Note: the PDK is modified. The flow below ran on ASAP7 with modified .lib files, in which the cells' delays, pin capacitances and power were randomly rescaled. The results are therefore not those of the original ASAP7. The other PDK files (.lef, .gds, wire RC) are unchanged.

==> src/rtl/fb_pkg.sv <==
// fb_pkg: shared constants, FSM state type and the iteration-to-colour map
// for the frame-buffer scan-out path.
// Build option: define FB_SCANOUT_PALETTE_EN for the false-colour palette;
// without it the map is greyscale.
package fb_pkg;

  localparam int H_ACTIVE_DEFAULT = 640;
  localparam int V_ACTIVE_DEFAULT = 480;
  localparam int FB_WORDS         = 307200;
  localparam int MAX_ITER         = 127;
  localparam int ADDR_W           = 19;
  localparam int ITER_W           = 7;

  localparam logic [11:0] UNDERFLOW_COLOUR = 12'hF0F;

  typedef enum logic [1:0] {
    WAIT_VB = 2'd0,
    FLUSH   = 2'd1,
    RUN     = 2'd2
  } state_e;

  // Points inside the set are always black; everything else goes through
  // the build-selected ramp.
  function automatic logic [11:0] map_colour(input logic [ITER_W-1:0] i);
    if (i == ITER_W'(MAX_ITER)) begin
      return 12'h000;
    end
`ifdef FB_SCANOUT_PALETTE_EN
    return {i[2:0], 1'b1, i[6:3], ~i[5:2]};
`else
    return {i[6:3], i[6:3], i[6:3]};
`endif
  endfunction

endpackage

==> src/rtl/fb_scanout_if.sv <==
// fb_scanout_if: frame-buffer RAM read port. The scan-out reader is the
// master (drives request and address), the RAM is the slave (returns data
// a fixed number of clocks after each request).
interface fb_scanout_if;
  import fb_pkg::*;

  logic              rd_en;
  logic [ADDR_W-1:0] rd_addr;
  logic [ITER_W-1:0] rd_data;

  modport master (
    output rd_en,
    output rd_addr,
    input  rd_data
  );

  modport slave (
    input  rd_en,
    input  rd_addr,
    output rd_data
  );

endinterface

==> src/rtl/fb_prefetch_fifo.sv <==
// fb_prefetch_fifo: small first-word-fall-through FIFO holding prefetched
// iteration counts. DEPTH must be a power of two so the pointers wrap on
// their own. flush_i empties it in one clock; storage is never reset.
module fb_prefetch_fifo #(
  parameter int DEPTH = 4,
  parameter int W     = 7
) (
  input  logic                   clk,
  input  logic                   rst,
  input  logic                   flush_i,
  input  logic                   push_i,
  input  logic [W-1:0]           din_i,
  input  logic                   pop_i,
  output logic [W-1:0]           dout_o,
  output logic [$clog2(DEPTH):0] count_o,
  output logic                   empty_o
);

  localparam int PTR_W = $clog2(DEPTH);
  localparam int CNT_W = PTR_W + 1;

  logic [W-1:0]     mem_q [DEPTH];
  logic [PTR_W-1:0] wr_ptr_q;
  logic [PTR_W-1:0] rd_ptr_q;
  logic [CNT_W-1:0] count_q;
  logic             do_push;
  logic             do_pop;

  // A pop on empty is ignored; a push on full is accepted only if a pop
  // frees the slot in the same clock.
  assign do_pop  = pop_i && (count_q != '0);
  assign do_push = push_i && ((count_q != CNT_W'(DEPTH)) || do_pop);

  // Data storage: written on accepted pushes only, no reset.
  always_ff @(posedge clk) begin
    if (do_push) begin
      mem_q[wr_ptr_q] <= din_i;
    end
  end

  // Pointers and occupancy; push+pop together leave the count unchanged.
  always_ff @(posedge clk) begin
    if (rst || flush_i) begin
      wr_ptr_q <= '0;
      rd_ptr_q <= '0;
      count_q  <= '0;
    end else begin
      if (do_push) begin
        wr_ptr_q <= wr_ptr_q + PTR_W'(1);
      end
      if (do_pop) begin
        rd_ptr_q <= rd_ptr_q + PTR_W'(1);
      end
      case ({do_push, do_pop})
        2'b10:   count_q <= count_q + CNT_W'(1);
        2'b01:   count_q <= count_q - CNT_W'(1);
        default: count_q <= count_q;
      endcase
    end
  end

  assign dout_o  = mem_q[rd_ptr_q];
  assign count_o = count_q;
  assign empty_o = (count_q == '0);

endmodule

==> src/rtl/fb_scanout.sv <==
// fb_scanout: raster-order frame-buffer reader. Prefetches iteration counts
// into a small FIFO during blanking and pops one per active pixel strobe,
// mapping it to 12-bit RGB. Restarts from address 0 at every vblank entry.
// Build option: FB_SCANOUT_PALETTE_EN selects the palette map in fb_pkg.
module fb_scanout
  import fb_pkg::*;
#(
  parameter int H_ACTIVE = H_ACTIVE_DEFAULT,
  parameter int V_ACTIVE = V_ACTIVE_DEFAULT,
  parameter int DEPTH    = 4,
  parameter int RD_LAT   = 1
) (
  input  logic         Clk_100M,
  input  logic         reset,
  fb_scanout_if.master ram,
  input  logic         p_tick,
  input  logic         video_on,
  input  logic [9:0]   pixel_y,
  output logic [11:0]  colour,
  output logic         underflow
);

  localparam int                CNT_W = $clog2(DEPTH) + 1;
  localparam logic [ADDR_W-1:0] WORDS = ADDR_W'(H_ACTIVE * V_ACTIVE);

  state_e            state_q;
  logic [ADDR_W-1:0] rd_addr_q;
  logic [RD_LAT-1:0] vld_q;
  logic [RD_LAT-1:0] vld_d;
  logic              vb_q;
  logic [11:0]       colour_q;
  logic              underflow_q;

  logic              vblank;
  logic              issue;
  logic              push;
  logic              pop;
  logic              flush;
  logic [CNT_W-1:0]  inflight;
  logic [CNT_W:0]    occupancy;
  logic [CNT_W-1:0]  fifo_count;
  logic [ITER_W-1:0] fifo_dout;
  logic              fifo_empty;

  // vblank holds for a whole line; the FSM acts on its first clock only
  // while streaming, so one frame gets exactly one FLUSH.
  assign vblank = !video_on && (pixel_y == 10'(V_ACTIVE));
  assign flush  = (state_q == FLUSH);

  // Reads still in the RAM pipe are counted against FIFO space so that a
  // return can never find the FIFO full.
  always_comb begin
    inflight = '0;
    for (int k = 0; k < RD_LAT; k++) begin
      inflight = inflight + CNT_W'(vld_q[k]);
    end
  end

  assign occupancy = {1'b0, fifo_count} + {1'b0, inflight};
  assign issue     = (state_q == RUN) && (occupancy < (CNT_W + 1)'(DEPTH)) &&
                     (rd_addr_q < WORDS);
  assign push      = (state_q == RUN) && vld_q[RD_LAT-1];
  assign pop       = (state_q == RUN) && p_tick && video_on;

  // Valid pipe shifts one stage per clock; its tail marks a RAM return.
  always_comb begin
    vld_d    = vld_q << 1;
    vld_d[0] = issue;
  end

  fb_prefetch_fifo #(
    .DEPTH (DEPTH),
    .W     (ITER_W)
  ) u_fifo (
    .clk     (Clk_100M),
    .rst     (reset),
    .flush_i (flush),
    .push_i  (push),
    .din_i   (ram.rd_data),
    .pop_i   (pop),
    .dout_o  (fifo_dout),
    .count_o (fifo_count),
    .empty_o (fifo_empty)
  );

  // Scan-out FSM with registered colour, address counter and sticky flag.
  always_ff @(posedge Clk_100M) begin
    if (reset) begin
      state_q     <= WAIT_VB;
      rd_addr_q   <= '0;
      vld_q       <= '0;
      vb_q        <= 1'b0;
      colour_q    <= 12'h000;
      underflow_q <= 1'b0;
    end else begin
      vb_q  <= vblank;
      vld_q <= vld_d;
      case (state_q)
        WAIT_VB: begin
          if (p_tick) begin
            colour_q <= 12'h000;
          end
          if (vblank) begin
            state_q <= FLUSH;
          end
        end
        FLUSH: begin
          rd_addr_q <= '0;
          vld_q     <= '0;
          state_q   <= RUN;
          if (p_tick) begin
            colour_q <= 12'h000;
          end
        end
        RUN: begin
          if (issue) begin
            rd_addr_q <= rd_addr_q + ADDR_W'(1);
          end
          if (p_tick) begin
            if (!video_on) begin
              colour_q <= 12'h000;
            end else if (fifo_empty) begin
              colour_q    <= UNDERFLOW_COLOUR;
              underflow_q <= 1'b1;
            end else begin
              colour_q <= map_colour(fifo_dout);
            end
          end
          if (vblank && !vb_q) begin
            state_q <= FLUSH;
          end
        end
        default: state_q <= WAIT_VB;
      endcase
    end
  end

  assign ram.rd_en   = issue;
  assign ram.rd_addr = rd_addr_q;
  assign colour      = colour_q;
  assign underflow   = underflow_q;

endmodule

==> src/flat_wrapper.sv <==
// flat-port wrapper written by rule: the top's interface ports become plain ports
module fb_scanout_flat import fb_pkg::*;
#(
  parameter int H_ACTIVE = H_ACTIVE_DEFAULT,
  parameter int V_ACTIVE = V_ACTIVE_DEFAULT,
  parameter int DEPTH    = 4,
  parameter int RD_LAT   = 1
)
  (Clk_100M, reset, p_tick, video_on, pixel_y, colour, underflow, ram_rd_en, ram_rd_addr, ram_rd_data);
  fb_scanout_if ram_i ();
  input  logic Clk_100M;
  input  logic reset;
  input  logic p_tick;
  input  logic video_on;
  input  logic [9:0] pixel_y;
  output logic [11:0] colour;
  output logic underflow;
  output wire logic [$bits(ram_i.rd_en)-1:0] ram_rd_en;
  output wire logic [$bits(ram_i.rd_addr)-1:0] ram_rd_addr;
  input wire logic [$bits(ram_i.rd_data)-1:0] ram_rd_data;
  assign ram_rd_en = ram_i.rd_en;
  assign ram_rd_addr = ram_i.rd_addr;
  assign ram_i.rd_data = ram_rd_data;
  fb_scanout #(.H_ACTIVE(H_ACTIVE), .V_ACTIVE(V_ACTIVE), .DEPTH(DEPTH), .RD_LAT(RD_LAT)) u_core (.Clk_100M(Clk_100M), .reset(reset), .ram(ram_i), .p_tick(p_tick), .video_on(video_on), .pixel_y(pixel_y), .colour(colour), .underflow(underflow));
endmodule
==> config.mk <==
export PLATFORM = asap7
export DESIGN_NAME = fb_scanout_flat
export DESIGN_NICKNAME = d
export VERILOG_FILES = /design/src/rtl/fb_pkg.sv /design/src/rtl/fb_scanout_if.sv /design/src/rtl/fb_prefetch_fifo.sv /design/src/rtl/fb_scanout.sv /design/src/flat_wrapper.sv
export SDC_FILE = /design/constraint.sdc
export NUM_CORES = 1
export LEC_CHECK = 0
export ABC_AREA = 1
export BUFFER_PORTS_ARGS = -buffer_cell BUFx2_ASAP7_75t_R
export CORE_UTILIZATION = 36
export CORNER = TC
export DETAILED_ROUTE_END_ITERATION = 10
export SYNTH_ARGS = -nofsm -noshare
export SYNTH_HDL_FRONTEND = slang
export SYNTH_SLANG_ARGS = --single-unit
export TC_NLDM_LIB_FILES = /design/modified/asap7sc7p5t_AO_RVT_TT_nldm_211120.lib /design/modified/asap7sc7p5t_INVBUF_RVT_TT_nldm_220122.lib /design/modified/asap7sc7p5t_OA_RVT_TT_nldm_211120.lib /design/modified/asap7sc7p5t_SIMPLE_RVT_TT_nldm_211120.lib /design/modified/asap7sc7p5t_SEQ_RVT_TT_nldm_220123.lib
==> constraint.sdc <==
# times in ps, capacitances in fF
create_clock -name Clk_100M -period 1060 [get_ports Clk_100M]
set_clock_uncertainty 10 [all_clocks]
set_input_delay 53 -clock Clk_100M [delete_from_list [all_inputs] [get_ports Clk_100M]]
set_output_delay 53 -clock Clk_100M [all_outputs]
set_load 2 [all_outputs]
==> asap7_excerpts/config.mk <==
# From asap7/config.mk (excerpt)
# A value set with ?= is a default, which the design's own settings replace.
export DONT_USE_CELLS          = *x1p*_ASAP7* *xp*_ASAP7*
export DONT_USE_CELLS          += SDF* ICG*
export IO_PLACER_H             ?= M4
export IO_PLACER_V             ?= M5
export PLACE_DENSITY ?= 0.60
export MIN_ROUTING_LAYER       ?= M2
export MIN_CLK_ROUTING_LAYER   ?= M4
export MAX_ROUTING_LAYER       ?= M7
==> asap7_excerpts/tech.lef <==
# From asap7/lef/asap7_tech_1x_201209.lef (excerpt)
LAYER M2
  TYPE ROUTING ;
  DIRECTION HORIZONTAL ;
  WIDTH 0.018 ;
  PITCH 0.045 0.036 ;
END M2
LAYER M3
  TYPE ROUTING ;
  DIRECTION VERTICAL ;
  PITCH 0.036 ;
  WIDTH 0.018 ;
END M3
LAYER M4
  TYPE ROUTING ;
  DIRECTION HORIZONTAL ;
  PITCH 0.048 ;
  WIDTH 0.024 ;
END M4
LAYER M5
  TYPE ROUTING ;
  DIRECTION VERTICAL ;
  PITCH 0.048 ;
  WIDTH 0.024 ;
END M5
LAYER M6
  TYPE ROUTING ;
  DIRECTION HORIZONTAL ;
  PITCH 0.064 ;
  WIDTH 0.032 ;
END M6
LAYER M7
  TYPE ROUTING ;
  DIRECTION VERTICAL ;
  PITCH 0.064 ;
  WIDTH 0.032 ;
  TYPE ROUTING ;
  DIRECTION VERTICAL ;
END M7
# From asap7/lef/asap7sc7p5t_28_R_1x_220121a.lef (excerpt)
SITE asap7sc7p5t
  CLASS CORE ;
  SIZE 0.054 BY 0.270 ;
END asap7sc7p5t
==> asap7_excerpts/setRC.tcl <==
# From asap7/setRC.tcl (excerpt)
# kohm/um and fF/um, for estimates until the routed wires are extracted.
set_layer_rc -layer M2 -resistance 4.62311E-02 -capacitance 1.84542E-01
set_layer_rc -layer M3 -resistance 3.63251E-02 -capacitance 1.53955E-01
set_layer_rc -layer M4 -resistance 2.03083E-02 -capacitance 1.89434E-01
set_layer_rc -layer M5 -resistance 1.93005E-02 -capacitance 1.71593E-01
set_layer_rc -layer M6 -resistance 1.18619E-02 -capacitance 1.76146E-01
set_layer_rc -layer M7 -resistance 1.25311E-02 -capacitance 1.47030E-01
set_wire_rc -signal -resistance 3.23151E-02 -capacitance 1.73323E-01
set_wire_rc -clock -resistance 5.13971E-02 -capacitance 1.44549E-01
==> asap7_excerpts/modified/cells.lib <==
/* Modified .lib (not the original ASAP7 values) */
/* Excerpt of the modified library that the flow read. It holds, for a selection of cell families,
   the type with the most total area after synthesis (run 1). It also covers part of the worst setup
   path after layout (run 1). Some of that path's arcs have their delay table, with only the index
   points near the path's slews and loads. Where several tables fit an arc's edges, the slowest sets
   its delay; tables that set no delay on this path are left out. The other tables are samples, cut
   to their first index points. Units and nominal conditions, the same in each file, are given once.
   Everything else is left out. */
/* /design/modified/asap7sc7p5t_AO_RVT_TT_nldm_211120.lib (modified) */
library (asap7sc7p5t_AO_RVT_TT_nldm_211120) {
  delay_model : table_lookup;
  capacitive_load_unit (1,ff);
  leakage_power_unit : "1pW";
  time_unit : "1ps";
  voltage_unit : "1V";
  input_threshold_pct_fall : 50;
  input_threshold_pct_rise : 50;
  nom_voltage : 0.7;
  output_threshold_pct_fall : 50;
  output_threshold_pct_rise : 50;
  slew_lower_threshold_pct_fall : 10;
  slew_lower_threshold_pct_rise : 10;
  slew_upper_threshold_pct_fall : 90;
  slew_upper_threshold_pct_rise : 90;
  lu_table_template (delay_template_7x7_x1) {
    variable_1 : input_net_transition;
    variable_2 : total_output_net_capacitance;
  }
  power_lut_template (power_template_7x7_x1) {
    variable_1 : input_transition_time;
    variable_2 : total_output_net_capacitance;
  }
  cell (AOI21x1_ASAP7_75t_R) {
    area : 0.11664;
    leakage_power () {
      value : 99.028;
    }
    pin (Y) {
      direction : output;
      function : "(!A1 * !B) + (!A2 * !B)";
      timing () {
        related_pin : "A2";
        timing_sense : negative_unate;
        timing_type : combinational;
        cell_rise (delay_template_7x7_x1) {
          index_1 ("20, 40, 80");
          index_2 ("0.36, 0.72");
          values ( \
            "15.8358, 17.9277", \
            "19.9064, 22.449", \
            "25.4565, 28.8572" \
          );
        }
      }
      internal_power () {
        related_pin : "B";
        when : "(!A1 * !A2)";
        rise_power (power_template_7x7_x1) {
          index_1 ("5, 10, 20");
          index_2 ("0.36, 0.72");
          values ( \
            "0.230828, 0.23442", \
            "0.2256, 0.230067", \
            "0.225362, 0.225306" \
          );
        }
      }
    }
    pin (A1) {
      direction : input;
      capacitance : 0.778764;
    }
    pin (A2) {
      direction : input;
      capacitance : 0.674302;
    }
    pin (B) {
      direction : input;
      capacitance : 0.794059;
    }
  }
  cell (AOI22x1_ASAP7_75t_R) {
    area : 0.1458;
    pin (Y) {
      direction : output;
      function : "(!A1 * !B1) + (!A1 * !B2) + (!A2 * !B1) + (!A2 * !B2)";
      timing () {
        related_pin : "A1";
        timing_sense : negative_unate;
        timing_type : combinational;
        when : "(A2 * !B1 * B2)";
        cell_rise (delay_template_7x7_x1) {
          index_1 ("40, 80");
          index_2 ("0.72, 1.44");
          values ( \
            "27.829, 32.4766", \
            "36.5966, 42.7393" \
          );
        }
      }
    }
    pin (A1) {
      direction : input;
      capacitance : 0.749875;
    }
    pin (A2) {
      direction : input;
      capacitance : 0.843829;
    }
    pin (B1) {
      direction : input;
      capacitance : 0.684218;
    }
    pin (B2) {
      direction : input;
      capacitance : 0.784945;
    }
  }
}
/* /design/modified/asap7sc7p5t_INVBUF_RVT_TT_nldm_220122.lib (modified) */
library (asap7sc7p5t_INVBUF_RVT_TT_nldm_211120) {
  lu_table_template (delay_template_7x7_x1) {
    variable_1 : input_net_transition;
    variable_2 : total_output_net_capacitance;
  }
  cell (BUFx2_ASAP7_75t_R) {
    area : 0.0729;
    leakage_power () {
      value : 145.976;
    }
    pin (Y) {
      direction : output;
      function : "A";
      timing () {
        related_pin : "A";
        timing_sense : positive_unate;
        timing_type : combinational;
        cell_rise (delay_template_7x7_x1) {
          index_1 ("5, 10, 20");
          index_2 ("1.44, 2.88, 5.76");
          values ( \
            "21.0811, 25.2085, 32.646", \
            "23.294, 27.3347, 34.9085", \
            "27.3155, 31.3834, 38.7882" \
          );
        }
      }
    }
    pin (A) {
      direction : input;
      capacitance : 0.491537;
    }
  }
  cell (INVx1_ASAP7_75t_R) {
    area : 0.04374;
    leakage_power () {
      value : 46.0429;
    }
    pin (Y) {
      direction : output;
      function : "!A";
      timing () {
        related_pin : "A";
        timing_sense : negative_unate;
        timing_type : combinational;
        cell_fall (delay_template_7x7_x1) {
          index_1 ("40, 80, 160");
          index_2 ("0.72, 1.44");
          values ( \
            "19.7708, 26.5557", \
            "25.8627, 35.3397", \
            "33.5526, 46.546" \
          );
        }
      }
    }
    pin (A) {
      direction : input;
      capacitance : 0.564134;
    }
  }
}
/* /design/modified/asap7sc7p5t_OA_RVT_TT_nldm_211120.lib (modified) */
library (asap7sc7p5t_OA_RVT_TT_nldm_211120) {
  lu_table_template (delay_template_7x7_x1) {
    variable_1 : input_net_transition;
    variable_2 : total_output_net_capacitance;
  }
  cell (OA21x2_ASAP7_75t_R) {
    area : 0.10206;
    leakage_power () {
      value : 131.588;
    }
    pin (Y) {
      direction : output;
      function : "(A1 * B) + (A2 * B)";
      timing () {
        related_pin : "A1";
        timing_sense : positive_unate;
        timing_type : combinational;
        cell_rise (delay_template_7x7_x1) {
          index_1 ("5, 10");
          index_2 ("1.44, 2.88");
          values ( \
            "31.973, 37.5633", \
            "34.2784, 39.8649" \
          );
        }
      }
    }
    pin (A1) {
      direction : input;
      capacitance : 0.465935;
    }
    pin (A2) {
      direction : input;
      capacitance : 0.491308;
    }
    pin (B) {
      direction : input;
      capacitance : 0.481029;
    }
  }
}
/* /design/modified/asap7sc7p5t_SIMPLE_RVT_TT_nldm_211120.lib (modified) */
library (asap7sc7p5t_SIMPLE_RVT_TT_nldm_211120) {
  lu_table_template (delay_template_7x7_x1) {
    variable_1 : input_net_transition;
    variable_2 : total_output_net_capacitance;
  }
  power_lut_template (power_template_7x7_x1) {
    variable_1 : input_transition_time;
    variable_2 : total_output_net_capacitance;
  }
  cell (AND2x2_ASAP7_75t_R) {
    area : 0.08748;
    leakage_power () {
      value : 172.254;
    }
    pin (Y) {
      direction : output;
      function : "(A * B)";
      timing () {
        related_pin : "A";
        timing_sense : positive_unate;
        timing_type : combinational;
        cell_rise (delay_template_7x7_x1) {
          index_1 ("5, 10");
          index_2 ("1.44, 2.88, 5.76");
          values ( \
            "20.9951, 24.8666, 31.5929", \
            "22.3038, 26.1636, 32.9159" \
          );
        }
      }
    }
    pin (A) {
      direction : input;
      capacitance : 0.401161;
    }
    pin (B) {
      direction : input;
      capacitance : 0.436847;
    }
  }
  cell (NAND2x1_ASAP7_75t_R) {
    area : 0.08748;
    leakage_power () {
      value : 81.1996;
    }
    pin (Y) {
      direction : output;
      function : "(!A) + (!B)";
      timing () {
        related_pin : "B";
        timing_sense : negative_unate;
        timing_type : combinational;
        cell_rise (delay_template_7x7_x1) {
          index_1 ("10, 20, 40");
          index_2 ("0.72, 1.44");
          values ( \
            "15.4462, 20.0163", \
            "20.2288, 25.5054", \
            "27.0194, 34.2187" \
          );
        }
      }
    }
    pin (A) {
      direction : input;
      capacitance : 0.831754;
    }
    pin (B) {
      direction : input;
      capacitance : 0.831878;
    }
  }
  cell (NOR2x1_ASAP7_75t_R) {
    area : 0.08748;
    leakage_power () {
      value : 51.6996;
    }
    pin (Y) {
      direction : output;
      function : "(!A * !B)";
      timing () {
        related_pin : "B";
        timing_sense : negative_unate;
        timing_type : combinational;
        cell_fall (delay_template_7x7_x1) {
          index_1 ("160, 320");
          index_2 ("0.72, 1.44");
          values ( \
            "39.114, 50.5345", \
            "52.7303, 68.2722" \
          );
        }
      }
      internal_power () {
        related_pin : "B";
        rise_power (power_template_7x7_x1) {
          index_1 ("5, 10, 20");
          index_2 ("0.72, 1.44");
          values ( \
            "0.264574, 0.269759", \
            "0.256186, 0.264164", \
            "0.250427, 0.254678" \
          );
        }
      }
    }
    pin (A) {
      direction : input;
      capacitance : 0.901224;
    }
    pin (B) {
      direction : input;
      capacitance : 0.915462;
    }
  }
  cell (OR2x2_ASAP7_75t_R) {
    area : 0.08748;
    leakage_power () {
      value : 141.175;
    }
    pin (Y) {
      direction : output;
      function : "(A) + (B)";
      timing () {
        related_pin : "A";
        timing_sense : positive_unate;
        timing_type : combinational;
        cell_rise (delay_template_7x7_x1) {
          index_1 ("5, 10");
          index_2 ("1.44, 2.88, 5.76");
          values ( \
            "26.353, 31.1583, 39.7544", \
            "28.8658, 33.6938, 42.2938" \
          );
        }
      }
    }
    pin (A) {
      direction : input;
      capacitance : 0.344568;
    }
    pin (B) {
      direction : input;
      capacitance : 0.35412;
    }
  }
  cell (XOR2x2_ASAP7_75t_R) {
    area : 0.16038;
    leakage_power () {
      value : 203.401;
    }
    pin (Y) {
      direction : output;
      function : "(A * !B) + (!A * B)";
      timing () {
        related_pin : "A";
        timing_sense : positive_unate;
        timing_type : combinational;
        when : "!B";
        cell_rise (delay_template_7x7_x1) {
          index_1 ("5, 10");
          index_2 ("1.44, 2.88, 5.76");
          values ( \
            "23.0693, 26.9818, 33.6871", \
            "24.2774, 28.1872, 34.8924" \
          );
        }
      }
    }
    pin (A) {
      direction : input;
      capacitance : 0.745878;
    }
    pin (B) {
      direction : input;
      capacitance : 0.787345;
    }
  }
}
/* /design/modified/asap7sc7p5t_SEQ_RVT_TT_nldm_220123.lib (modified) */
library (asap7sc7p5t_SEQ_RVT_TT_nldm_220123) {
  lu_table_template (delay_template_7x7) {
    variable_1 : input_net_transition;
    variable_2 : total_output_net_capacitance;
  }
  power_lut_template (passive_power_template_7x1) {
    variable_1 : input_transition_time;
  }
  cell (DFFHQNx1_ASAP7_75t_R) {
    area : 0.2916;
    leakage_power () {
      value : 291.766;
    }
    pin (QN) {
      direction : output;
      function : "IQN";
      timing () {
        related_pin : "CLK";
        timing_sense : non_unate;
        timing_type : rising_edge;
        cell_fall (delay_template_7x7) {
          index_1 ("10, 20, 40, 80");
          index_2 ("2.88, 5.76");
          values ( \
            "78.888, 95.0427", \
            "83.1406, 99.2993", \
            "90.4567, 106.618", \
            "100.52, 116.692" \
          );
        }
      }
    }
    pin (CLK) {
      direction : input;
      capacitance : 0.43201;
      internal_power () {
        when : "(!D * !QN)";
        fall_power (passive_power_template_7x1) {
          index_1 ("5, 10, 20");
          values ( \
            "0.476285, 0.473436, 0.46854" \
          );
        }
      }
    }
    pin (D) {
      direction : input;
      capacitance : 0.508528;
    }
    ff (IQN,IQNN) {
      clocked_on : "CLK";
      next_state : "!D";
    }
  }
}
The following results are with the modified .lib, not the original.
# [Use of the excerpt's cells after synthesis (run 1)]
[synth_cells_by_type] cell_type="DFFHQNx1" n=69 area_um2=20.120
[synth_cells_by_type] cell_type="AOI21x1" n=41 area_um2=4.782
[synth_cells_by_type] cell_type="NOR2x1" n=54 area_um2=4.724
[synth_cells_by_type] cell_type="NAND2x1" n=33 area_um2=2.887
[synth_cells_by_type] cell_type="AND2x2" n=31 area_um2=2.712
[synth_cells_by_type] cell_type="INVx1" n=56 area_um2=2.449
[synth_cells_by_type] cell_type="BUFx2" n=24 area_um2=1.750
[synth_cells_by_type] cell_type="XOR2x2" n=8 area_um2=1.283
[synth_cells_by_type] cell_type="OA21x2" n=11 area_um2=1.123
[synth_cells_by_type] cell_type="OR2x2" n=8 area_um2=0.700
[synth_cells_by_type] cell_type="AOI22x1" n=4 area_um2=0.583
[synth_cells_by_type] cell_type="types not in the excerpt (17)" n=126 area_um2=13.501
[synth_cells_by_type] cell_type="all cells" n=465 area_um2=56.614

# [Cell delays on the worst setup path of the routed design (run 1)]
# Extracted parasitics: loads include the wires, and delays are computed at the effective capacitance, not at the whole load.
[layout_path_start] kind="register to register" launch_clk_at_ps=78.4
[layout_arcs] cell_type="DFFHQNx1" arc="CLK->QN" edges="rise->fall" wire_delay_in_ps=0.0 input_transition_ps=31.8 output_load_fF=4.89 cell_delay_ps=98.6 t_out_ps=176.9
[layout_arcs] cell_type="INVx1" arc="A->Y" edges="fall->rise" wire_delay_in_ps=0.3 input_transition_ps=65.1 output_load_fF=12.50 cell_delay_ps=112.7 t_out_ps=290.0
[layout_arcs] cell_type="NOR2x1" arc="B->Y" edges="rise->fall" wire_delay_in_ps=1.1 input_transition_ps=180.5 output_load_fF=0.81 cell_delay_ps=42.4 t_out_ps=333.4
[layout_arcs] cell_type="AOI22x1" arc="A1->Y" edges="fall->rise" wire_delay_in_ps=0.0 input_transition_ps=48.7 output_load_fF=0.67 cell_delay_ps=29.4 t_out_ps=362.8
[layout_arcs] cell_type="INVx1" arc="A->Y" edges="rise->fall" wire_delay_in_ps=0.1 input_transition_ps=43.4 output_load_fF=0.88 cell_delay_ps=21.8 t_out_ps=384.7
[layout_arcs] cell_type="NAND2x1" arc="B->Y" edges="fall->rise" wire_delay_in_ps=0.1 input_transition_ps=23.7 output_load_fF=0.86 cell_delay_ps=22.5 t_out_ps=407.3
[layout_arcs] cell_type="NAND2x1" arc="A->Y" edges="rise->fall" wire_delay_in_ps=0.0 input_transition_ps=23.1 output_load_fF=1.16 cell_delay_ps=19.1 t_out_ps=426.4
[layout_arcs] cell_type="AOI21x1" arc="A1->Y" edges="fall->rise" wire_delay_in_ps=0.2 input_transition_ps=26.6 output_load_fF=3.66 cell_delay_ps=34.1 t_out_ps=460.7
[layout_arcs] cell_type="NAND2x1" arc="B->Y" edges="rise->fall" wire_delay_in_ps=0.3 input_transition_ps=50.5 output_load_fF=1.73 cell_delay_ps=29.5 t_out_ps=490.5
[layout_arcs] cell_type="AOI21x1" arc="A2->Y" edges="fall->rise" wire_delay_in_ps=0.2 input_transition_ps=35.6 output_load_fF=0.67 cell_delay_ps=21.1 t_out_ps=511.8
[layout_path_end] t_arrival_ps=511.9 t_required_ps=1111.2 setup_slack_ps=599.3

The following results are with the modified .lib, not the original.
==> results.txt, run 1 <==
Skew-Pair Late Insertion Delay: 81 ps
most frequent cells after synthesis: DFFHQNx1 (69), INVx1 (56), NOR2x1 (54)
Starting Density: 0.3654
critical path capture point type: flop
gp weighted congestion: 0.5450
synthesized flop and latch total: 69
Die ar.: 211.4 µm²
Crit path max-delay family: buffers and inverters
total number of vias: 3,556
Final #Nets: 512
CTS resizes: 0
GRT Total Usage: 0.06048
CP peak stage delay: 113 ps
Mapped Cells: 465
WL M4: 60 µm
final WL: 987 µm
PwrDens: 2311 mW/mm²
floorplan row count: 46
postcts setup bufs: 0
Final Hold Fails: 0
wire length on M3: 476 µm
Yosys warnings: 1
Worst Path Arrival: 512 ps
Post-Syn Area: 56.61 µm²
HPWL Detailed: 762.9 µm
Crit Path Max Fanout: 17
startpoint class of the critical path: flop
Clock transition at path regs: 32 ps
crit-path most repeated cell: NAND2x1
GR Overflow Total: 0
Synth area leaders: DFFHQNx1 (36%), AOI21x1 (8.4%), NOR2x1 (8.3%)
Seq/Total Area, Yosys: 0.3554
slew margin rel.: 0.4361
TritonRoute pass-1 iters: 3
Routed Antenna Nets: 0
fin crit period: 460.7 ps
Num CTS Buffers: 9
FMAX: 2171 MHz
Max Cap Viol: 0
crit share post-route: 0.4346
core footprint: 154.9 µm²
biggest area consumer among synthesized cells: DFFHQNx1
final instance area: 61.83 µm²
crit-path cells: INVx1, NOR2x1, AOI22x1, INVx1, NAND2x1, NAND2x1, AOI21x1, NAND2x1, AOI21x1
H-tree depth: 3
share of the synthesized area in the top cell type: 0.3554
dpl cell area: 58.38 µm²
CTS tree: done
multi-input logic area: 28.97 µm²
status: finished, final reports clean
I/O Buffers: 53
syn_nets: 486
count leader, synth: DFFHQNx1
share of synthesized flip-flops with an asynchronous set or reset: 0
M2 wire length: 416 µm
DR iter-0 viols: 54
clock root buffer: BUFx4
total negative slack: 0 ps
first-pass GRT wire length: 1.623 mm
vias in the first global route: 3,533
layout filler cell count: 771
Die H: 14.54 µm
# diodes: 0
slowest CP cell: INVx1
hold_buf cts: 8
Slew Limit Fails: 0
FF/Latch Area: 20.12 µm²
Synth Flop Type: DFFHQNx1
largest net degree at the start of global routing: 23
clk buf depth: 2
die width: 14.54 µm
crit path kind: reg -> reg
Hold Crit Class: in -> reg
Via density: 6.048
Mean Syn Cell Area: 0.1218 µm²
layout cell share with drive strength beyond 1: 0.2843
P_leak: 57.69 nW
Tightest Pin Transition: 180.5 ps
worst path bufs/invs: 2
clock sink count: 69
Wirelength per Cell: 1.679 µm
unrepaired setup endpoints after global routing: no
DRC errors left: 0
Crit path required time: 1111 ps
Final setup viols: 0
Unique masters post-synth: 28
highest ir drop seen on vdd: 909.4 µV
area grow syn2layout: 9.220%
IO Pins: 54
## logic make-up after synthesis
kind of cell / after synthesis / synth area share
buffers and inverters: 106 / 0.1329
and+or+nand+nor: 174 / 0.2853
DFF: 69 / 0.3554
xor gates and xnor gates: 8 / 0.02266
AOI/OAI and AO/OA: 108 / 0.2037
## worst reg2reg max path, stage delays in order, from the launching register on
cell	delay, ps
DFFHQNx1	99
INVx1	113
NOR2x1	43
AOI22x1	29
INVx1	22
NAND2x1	23
NAND2x1	19
AOI21x1	34
NAND2x1	30
AOI21x1	21
## final cells by class
| class | instances | area share |
|---|---|---|
| well taps | 92 | 0.04339 |
| multi-input cells | 290 | 0.4685 |
| flip-flops and latches | 69 | 0.3254 |
| repair buffers | 62 | 0.07333 |
| clock inverters | 4 | 0.01415 |
| clock buffers | 12 | 0.03230 |
| inverters | 59 | 0.04291 |
## state kept, by name (all words and copies together), names as in the netlist, 2 cells and up, named ones only
| register | count |
|---|---|
| u_core.u_fifo.rd_ptr_q | 2 |
| u_core.u_fifo.mem_q | 28 |
| u_core.u_fifo.wr_ptr_q | 2 |
| u_core.state_q | 2 |
| u_core.colour | 8 |
| u_core.ram.rd_addr | 19 |
| u_core.u_fifo.count_o | 3 |
## path summary, 6_finish.rpt
path                     startpoint                         to  slack (ps)  cells past startpoint
min reg2reg  u_core.ram.rd_addr[18]     u_core.ram.rd_addr[18]          68                      1
max reg2reg                    flop           u_core.colour[4]         599                      9
max                            flop           u_core.colour[4]         599                      9
min                  ram_rd_data[2]  u_core.u_fifo.mem_q[0][2]           9                      3
## per-layer routing
metal,GRT usage,share of wire
M7,0,0
M4,0.02160,0.061
M6,0,0
M5,0.02232,0.033
M2,0.1308,0.42
M3,0.1198,0.48
## power breakdown
part / switching [W] / total (W) / internal (W)
Sequential: 0.000000327 / 0.0000642 / 0.0000639
Combinational: 0.00000336 / 0.00000668 / 0.00000328
Clock: 0.0000306 / 0.0000720 / 0.0000414
## metrics by stage
stage | power [W] | util | worst slack (ps) | hold WS (ps) | instances
2_1_floorplan | 0.00007102 | - | 681.9 | 60.11 | 465
3_3_place_gp | 0.00007328 | 0.3768 | 611.6 | 69.74 | 564
3_5_place_dp | 0.00007332 | 0.3768 | 601.9 | 69.72 | 564
4_1_cts | 0.0001440 | 0.3991 | 596.3 | 6.813 | 588
5_1_grt | 0.0001469 | 0.3991 | 565.5 | 4.789 | 588
6_report | 0.0001429 | 0.3991 | 599.3 | 8.949 | 588
## placed cells by master (no fill, tap or decap)
cell type and count:
NOR2x2 1, OR2x2 8, AND5x1 2, OA21x2 11
AOI22x1 4, BUFx4 9, OAI21x1 7, OR3x1 2
BUFx24 2, NAND2x1 33, AND3x1 30, AO21x1 41
INVx4 1, BUFx2 61, AOI21x1 41, AO32x1 1
AOI211x1 3, NAND2x2 1, NAND3x1 8, XOR2x2 8
NOR2x1 54, NOR3x1 2, DFFHQNx1 69, BUFx3 1
BUFx10 1, INVx2 2, INVx6 2, AND4x1 2
AND2x2 31, INVx1 56, CKINVDCx5p33 2
Power figures use the tool's default switching activity.
==> inputs of run 2 (changes only) <==
- clock period: 1060 -> 450 ps (I/O delays scaled with it)
The following results are with the modified .lib, not the original.
==> run 2 against run 1 <==
- cell area is 3.8% higher
- wire length is 2.8% higher
- critical path depth is 1 higher
- sequential cell count stayed put
- cell count is 5.1% higher
- via count is 2.8% higher
- largest power group unchanged
==> results.txt, run 2 (same netlist as run 1, synthesis figures left out) <==
Max Cap Viol: 0 (unchanged)
CTS resizes: 0 (unchanged)
first-pass GRT wire length: 1.682 mm (+3.6%)
IO Pins: 54 (unchanged)
GR Overflow Total: 0 (unchanged)
dpl ws: 55.27 ps (-546.6 ps)
final instance area: 64.20 µm² (+3.8%)
startpoint class of the critical path: flop
postcts setup bufs: 0 (unchanged)
TritonRoute pass-1 iters: 3 (unchanged)
fin crit period: 403.0 ps (-57.62 ps)
worst path bufs/invs: 3 (+1)
floorplan row count: 46 (unchanged)
gp weighted congestion: 0.5415 (-0.64%)
max reg flops: 28 (unchanged)
wire length on M3: 498 µm (+4.6%)
Num CTS Buffers: 9 (unchanged)
vias in the first global route: 3,706 (+4.9%)
DR iter-0 viols: 36 (-33%)
commonest non-fill, non-tap cell in the layout: BUFx2
crit-path cells: INVx1, BUFx6f, AOI21x1, AND3x1, NAND2x1, NAND2x1, AOI21x1, NAND2x1, AOI21x1, BUFx2
total negative slack: 0 ps (unchanged)
Crit Path Max Fanout: 11 (-6)
Final Hold Fails: 0 (unchanged)
unrepaired setup endpoints after global routing: no
highest ir drop seen on vdd: 2233 µV (+150%)
dpl cell area: 58.84 µm² (+0.80%)
status: finished, final reports clean
Crit path required time: 506 ps (-605 ps)
Starting Density: 0.3654 (unchanged)
largest net degree at the start of global routing: 23 (unchanged)
multi-input logic area: 28.97 µm² (unchanged)
M2 wire length: 417 µm (+0.24%)
GRT Total Usage: 0.06211 (+0.001631)
layout filler cell count: 788 (+2.2%)
# diodes: 0 (unchanged)
slowest CP cell: DFFHQNx1
clk buf depth: 2 (unchanged)
FF/Latch Area: 20.12 µm² (unchanged)
FMAX: 2481 MHz (+14%)
Clock transition at path regs: 30 ps (-3 ps)
Biggest register: u_core.u_fifo.mem_q
Wirelength per Cell: 1.642 µm (-2.2%)
P_leak: 62.05 nW (+7.6%)
Skew-Pair Late Insertion Delay: 80 ps (about the same)
CTS tree: done
final worst setup slack: 46.95 ps (-552.4 ps)
PwrDens: 5688 mW/mm² (+150%)
Final #Nets: 542 (+5.9%)
crit path kind: reg -> reg
slew margin rel.: 0.6063 (+0.1703)
Die H: 14.54 µm (unchanged)
die width: 14.54 µm (unchanged)
Routed Antenna Nets: 0 (unchanged)
final core occ: 0.4144 (+0.01525)
most frequent cells in the layout: BUFx2 (87), DFFHQNx1 (69), INVx1 (56)
H-tree depth: 3 (unchanged)
crit share post-route: 0.8957 (+0.4611)
CP peak stage delay: 76 ps (-37 ps)
HPWL Detailed: 763.9 µm (+0.13%)
area grow syn2layout: 13.39%
clock root buffer: BUFx4
WL M4: 66 µm (+10%)
Slew Limit Fails: 0 (unchanged)
layout cell share with drive strength beyond 1: 0.3251 (+0.04082)
Tightest Pin Transition: 126.0 ps (-54.48 ps)
Hold Crit Class: in -> reg
Final setup viols: 0 (unchanged)
critical path capture point type: flop
I/O Buffers: 53 (unchanged)
clock sink count: 69 (unchanged)
Via density: 5.914 (-2.2%)
hold_buf cts: 29 (+21)
final WL: 1.015 mm (+2.8%)
Worst Path Arrival: 459 ps (-53 ps)
DRC errors left: 0 (unchanged)
total number of vias: 3,655 (+2.8%)
core footprint: 154.9 µm² (unchanged)
Die ar.: 211.4 µm² (unchanged)
Crit path max-delay family: buffers and inverters
-- run 2: cell count changes in the layout (fill, tap and decap cells not counted), sizes merged --
cell | before | now
BUF | 74 | 106
CKINVDC | 2 | 0
-- run 2: layout make-up --
class,count,area share
inverter,59,0.04134
multi-input combinational,290,0.4513
timing repair buffer,92,0.1074
sequential,69,0.3134
tap,92,0.04179
clock buffer,14,0.04111
clock inverter,2,0.003634
-- run 2: path summary, 6_finish.rpt --
check | depth (start not counted) | slack (ps) | startpoint | to
setup / recovery | 10 | 47 | flop | u_core.colour[7]
hold / removal | 5 | 9 | pixel_y[2] | u_core.vb_q
setup reg to reg | 10 | 47 | flop | u_core.colour[7]
hold reg to reg | 1 | 69 | u_core.ram.rd_addr[18] | u_core.ram.rd_addr[18]
-- run 2: worst register-to-register path, stage delays in order (launching register included) --
cell and delay [ps]:
DFFHQNx1 76, INVx1 63, BUFx6f 46, AOI21x1 16, AND3x1 27, NAND2x1 20, NAND2x1 19, AOI21x1 34
NAND2x1 29, AOI21x1 20, BUFx2 30
-- run 2: metrics by stage --
stage               cells  total power, W  hold slack [ps]
floorplan             465       0.0001672            29.61
global placement      568       0.0001727            49.15
detailed placement    568       0.0001728            49.17
CTS                   613       0.0003670          0.01684
global route          618       0.0003746            9.231
finish                618       0.0003651            9.072
-- run 2: report_power, final --
part	switching, W	leakage, nW	internal, W
logic	0.00000855	38.7	0.0000102
clock network	0.0000692	4.38	0.000126
registers	0.000000780	19.0	0.000151
total	0.0000785	62.1	0.000287
-- run 2: per-layer routing --
metal	GRT usage	up-vias	share of wire
M1	-	1573	-
M2	0.1350	1916	0.41
M3	0.1247	122	0.49
M4	0.01897	44	0.065
M5	0.02330	0	0.033
M6	0	0	0
M7	0	-	0
==> inputs of run 3 (changes only) <==
==> constraint.sdc (replaced) <==
# times in ps, capacitances in fF
create_clock -name Clk_100M -period 450 [get_ports Clk_100M]
set_clock_uncertainty 10 [all_clocks]
set_input_delay 90 -clock Clk_100M [delete_from_list [all_inputs] [get_ports Clk_100M]]
set_output_delay 90 -clock Clk_100M [all_outputs]
set_load 2 [all_outputs]
The following results are with the modified .lib, not the original.
==> run 3 against run 2 <==
- sequential cell count did not move
- worst setup slack worse by 32 ps
- sequential power is essentially flat
- core utilization shrank 2.1 points
- via count decreased by 2.0%
- maximum frequency down 7.4%
- cell area is 5.1% lower
- combinational power shrank 21%
- sequential share of layout area increased by 1.7 points
- first-iteration DRC count rose by 47%
- critical path depth decreased by 5
- non-clock buffer count down 32
- largest power group is now registers
==> results.txt, run 3 (same netlist as run 1, synthesis figures left out) <==
status: finished, final reports clean
DR iter-0 viols: 53 (+47%)
most used routing layer: M2
startpoint class of the critical path: flop
slew margin rel.: 0.6152 (+0.008846)
clock network power share: 0.431 (-0.103)
I/O Buffers: 53 (unchanged)
Hold Crit Class: in -> reg
Switching Share: 0.2650 (+0.05003)
Tightest Pin Transition: 123.1 ps (-2.831 ps)
Max Cap Viol: 0 (unchanged)
gp weighted congestion: 0.5266 (-2.8%)
hold_sp: ram_rd_data[6]
CTS tree: done
cell depth of the worst min-delay path: 2 (-3)
switching pwr: 0.00007742 W (-1.4%)
Wirelength per Cell: 1.674 µm (+1.9%)
Biggest register: u_core.u_fifo.mem_q
M3 Use GR: 0.1164 (-0.008224)
clock sink count: 69 (unchanged)
Num CTS Buffers: 9 (unchanged)
HPWL Detailed: 770.5 µm (+0.86%)
flop-to-flop setup slack: 63 ps (+16 ps)
largest net degree at the start of global routing: 23 (unchanged)
H-tree depth: 3 (unchanged)
critical path capture point type: output pin
Via density: 6.111 (+3.3%)
Starting Density: 0.3654 (unchanged)
combinational power share: 0.051 (about the same)
IO Pins: 54 (unchanged)
DRC errors left: 0 (unchanged)
Reg power frac: 0.518 (+0.104)
final WL: 981 µm (-3.3%)
Crit Path Max Fanout: 4 (-7)
PwrDens: 4793 mW/mm² (-16%)
commonest non-fill, non-tap cell in the layout: DFFHQNx1
Final Hold Fails: 0 (unchanged)
Slew Limit Fails: 0 (unchanged)
unrepaired setup endpoints after global routing: no
highest ir drop seen on vdd: 1991 µV (-11%)
total number of vias: 3,581 (-2.0%)
Clock transition at path regs: 29 ps (about the same)
worst r2r path cells: 9 (-1)
GR Util M4: 0.01765 (-0.001315)
TritonRoute pass-1 iters: 2 (-1)
WHS: 26.84 ps (+17.76 ps)
Die ar.: 211.4 µm² (unchanged)
first-pass GRT wire length: 1.616 mm (-3.9%)
Worst Hold Endpoint: u_core.u_fifo.mem_q[1][6]
crit-path cells: INVx2, AND3x1, OAI21x1, NOR2x1, BUFx2
Final #Nets: 510 (-5.9%)
GRT Total Usage: 0.05934 (-0.002772)
P_leak: 57.17 nW (-7.9%)
FMAX: 2298 MHz (-7.4%)
floorplan row count: 46 (unchanged)
fin crit period: 435.2 ps (+32.18 ps)
slowest CP cell: DFFHQNx1
hold_buf cts: 0 (-100%)
Crit path required time: 350 ps (-156 ps)
most frequent cells in the layout: DFFHQNx1 (69), NOR2x1 (54), INVx1 (53), BUFx2 (53)
max reg flops: 28 (unchanged)
area grow syn2layout: 7.649%
clk buf depth: 2 (unchanged)
M2 global-route usage: 0.1314 (-0.003607)
vias in the first global route: 3,521 (-5.0%)
clock root buffer: BUFx4
CP peak stage delay: 92 ps (+16 ps)
Skew-Pair Late Insertion Delay: 79 ps (about the same)
core footprint: 154.9 µm² (unchanged)
GR Overflow Total: 0 (unchanged)
die width: 14.54 µm (unchanged)
Worst Path Arrival: 335 ps (-124 ps)
r2r endpoint: u_core.colour[3]
Power Internal: 0.0002146 W (-25%)
Die H: 14.54 µm (unchanged)
Routed Antenna Nets: 0 (unchanged)
# diodes: 0 (unchanged)
crit share post-route: 0.9672 (+0.07151)
total negative slack: 0 ps (unchanged)
Final setup viols: 0 (unchanged)
layout cell share with drive strength beyond 1: 0.2874 (-0.03765)
crit path kind: reg -> out
==> run 3: worst max-delay path by stage <==
stage	start	end	slack [ps]	depth (start not counted)
finish	u_core.state_q[1]	ram_rd_en	15	5
global route	u_core.state_q[1]	ram_rd_en	0.6	5
CTS	u_core.ram.rd_addr[14]	ram_rd_en	3	5
detailed placement	u_core.state_q[1]	u_core.ram.rd_addr[10]	56	8
global placement	u_core.state_q[1]	u_core.ram.rd_addr[11]	62	8
floorplan	flop	u_core.colour[4]	72	9
==> run 3: repair_timing <==
| action | CTS | global route |
|---|---|---|
| setup buffers | 1 | 0 |
| cloned | 0 | 0 |
| pin swaps | 0 | 0 |
| endpoints found under the setup margin | 1 | 1 |
| resized for setup | 1 | 2 |
==> run 3: through the flow <==
stage	utilization	total power, W	setup WS [ps]	cells	instance area (µm²)
after global placement	0.3800	0.0001728	61.55	569	58.87
after CTS	0.3932	0.0002937	2.513	586	60.92
final	0.3934	0.0002921	14.77	586	60.94
after global routing	0.3934	0.0003008	0.5912	586	60.94
after detailed placement	0.3800	0.0001730	55.69	569	58.87
after floorplan	-	0.0001672	71.90	465	56.61
==> run 3: metal layers <==
metal  vias up  wire length, µm
M1        1509                -
M2        1912              410
M3         118              480
M4          42               52
M5           0               38
M6           0                0
M7           -                0
==> run 3: critical path: cells and delay by family (launching register included) <==
| family | cells | cell delay, ps |
|---|---|---|
| simple gates | 2 | 69 |
| flops | 1 | 92 |
| compound gates | 1 | 25 |
| buf+inv | 2 | 71 |
==> run 3: final cells by class <==
class / instances / area (µm²)
fill: 811 / 93.98
multi-input combinational: 290 / 28.97
sequential: 69 / 20.12
timing repair buffer: 60 / 4.534
inverter: 59 / 2.697
tap: 92 / 2.683
clock buffer: 11 / 1.239
clock inverter: 5 / 0.6998
==> run 3: power groups by stage <==
| stage | Combinational [W] | Clock (W) | Sequential [W] |
|---|---|---|---|
| 4_1_cts | 0.0000151 | 0.000127 | 0.000151 |
| 5_1_grt | 0.0000159 | 0.000134 | 0.000151 |
| 3_3_place_gp | 0.0000149 | 0 | 0.000158 |
| 3_5_place_dp | 0.0000151 | 0 | 0.000158 |
| 6_report | 0.0000148 | 0.000126 | 0.000151 |
| 2_1_floorplan | 0.00000948 | 0 | 0.000158 |
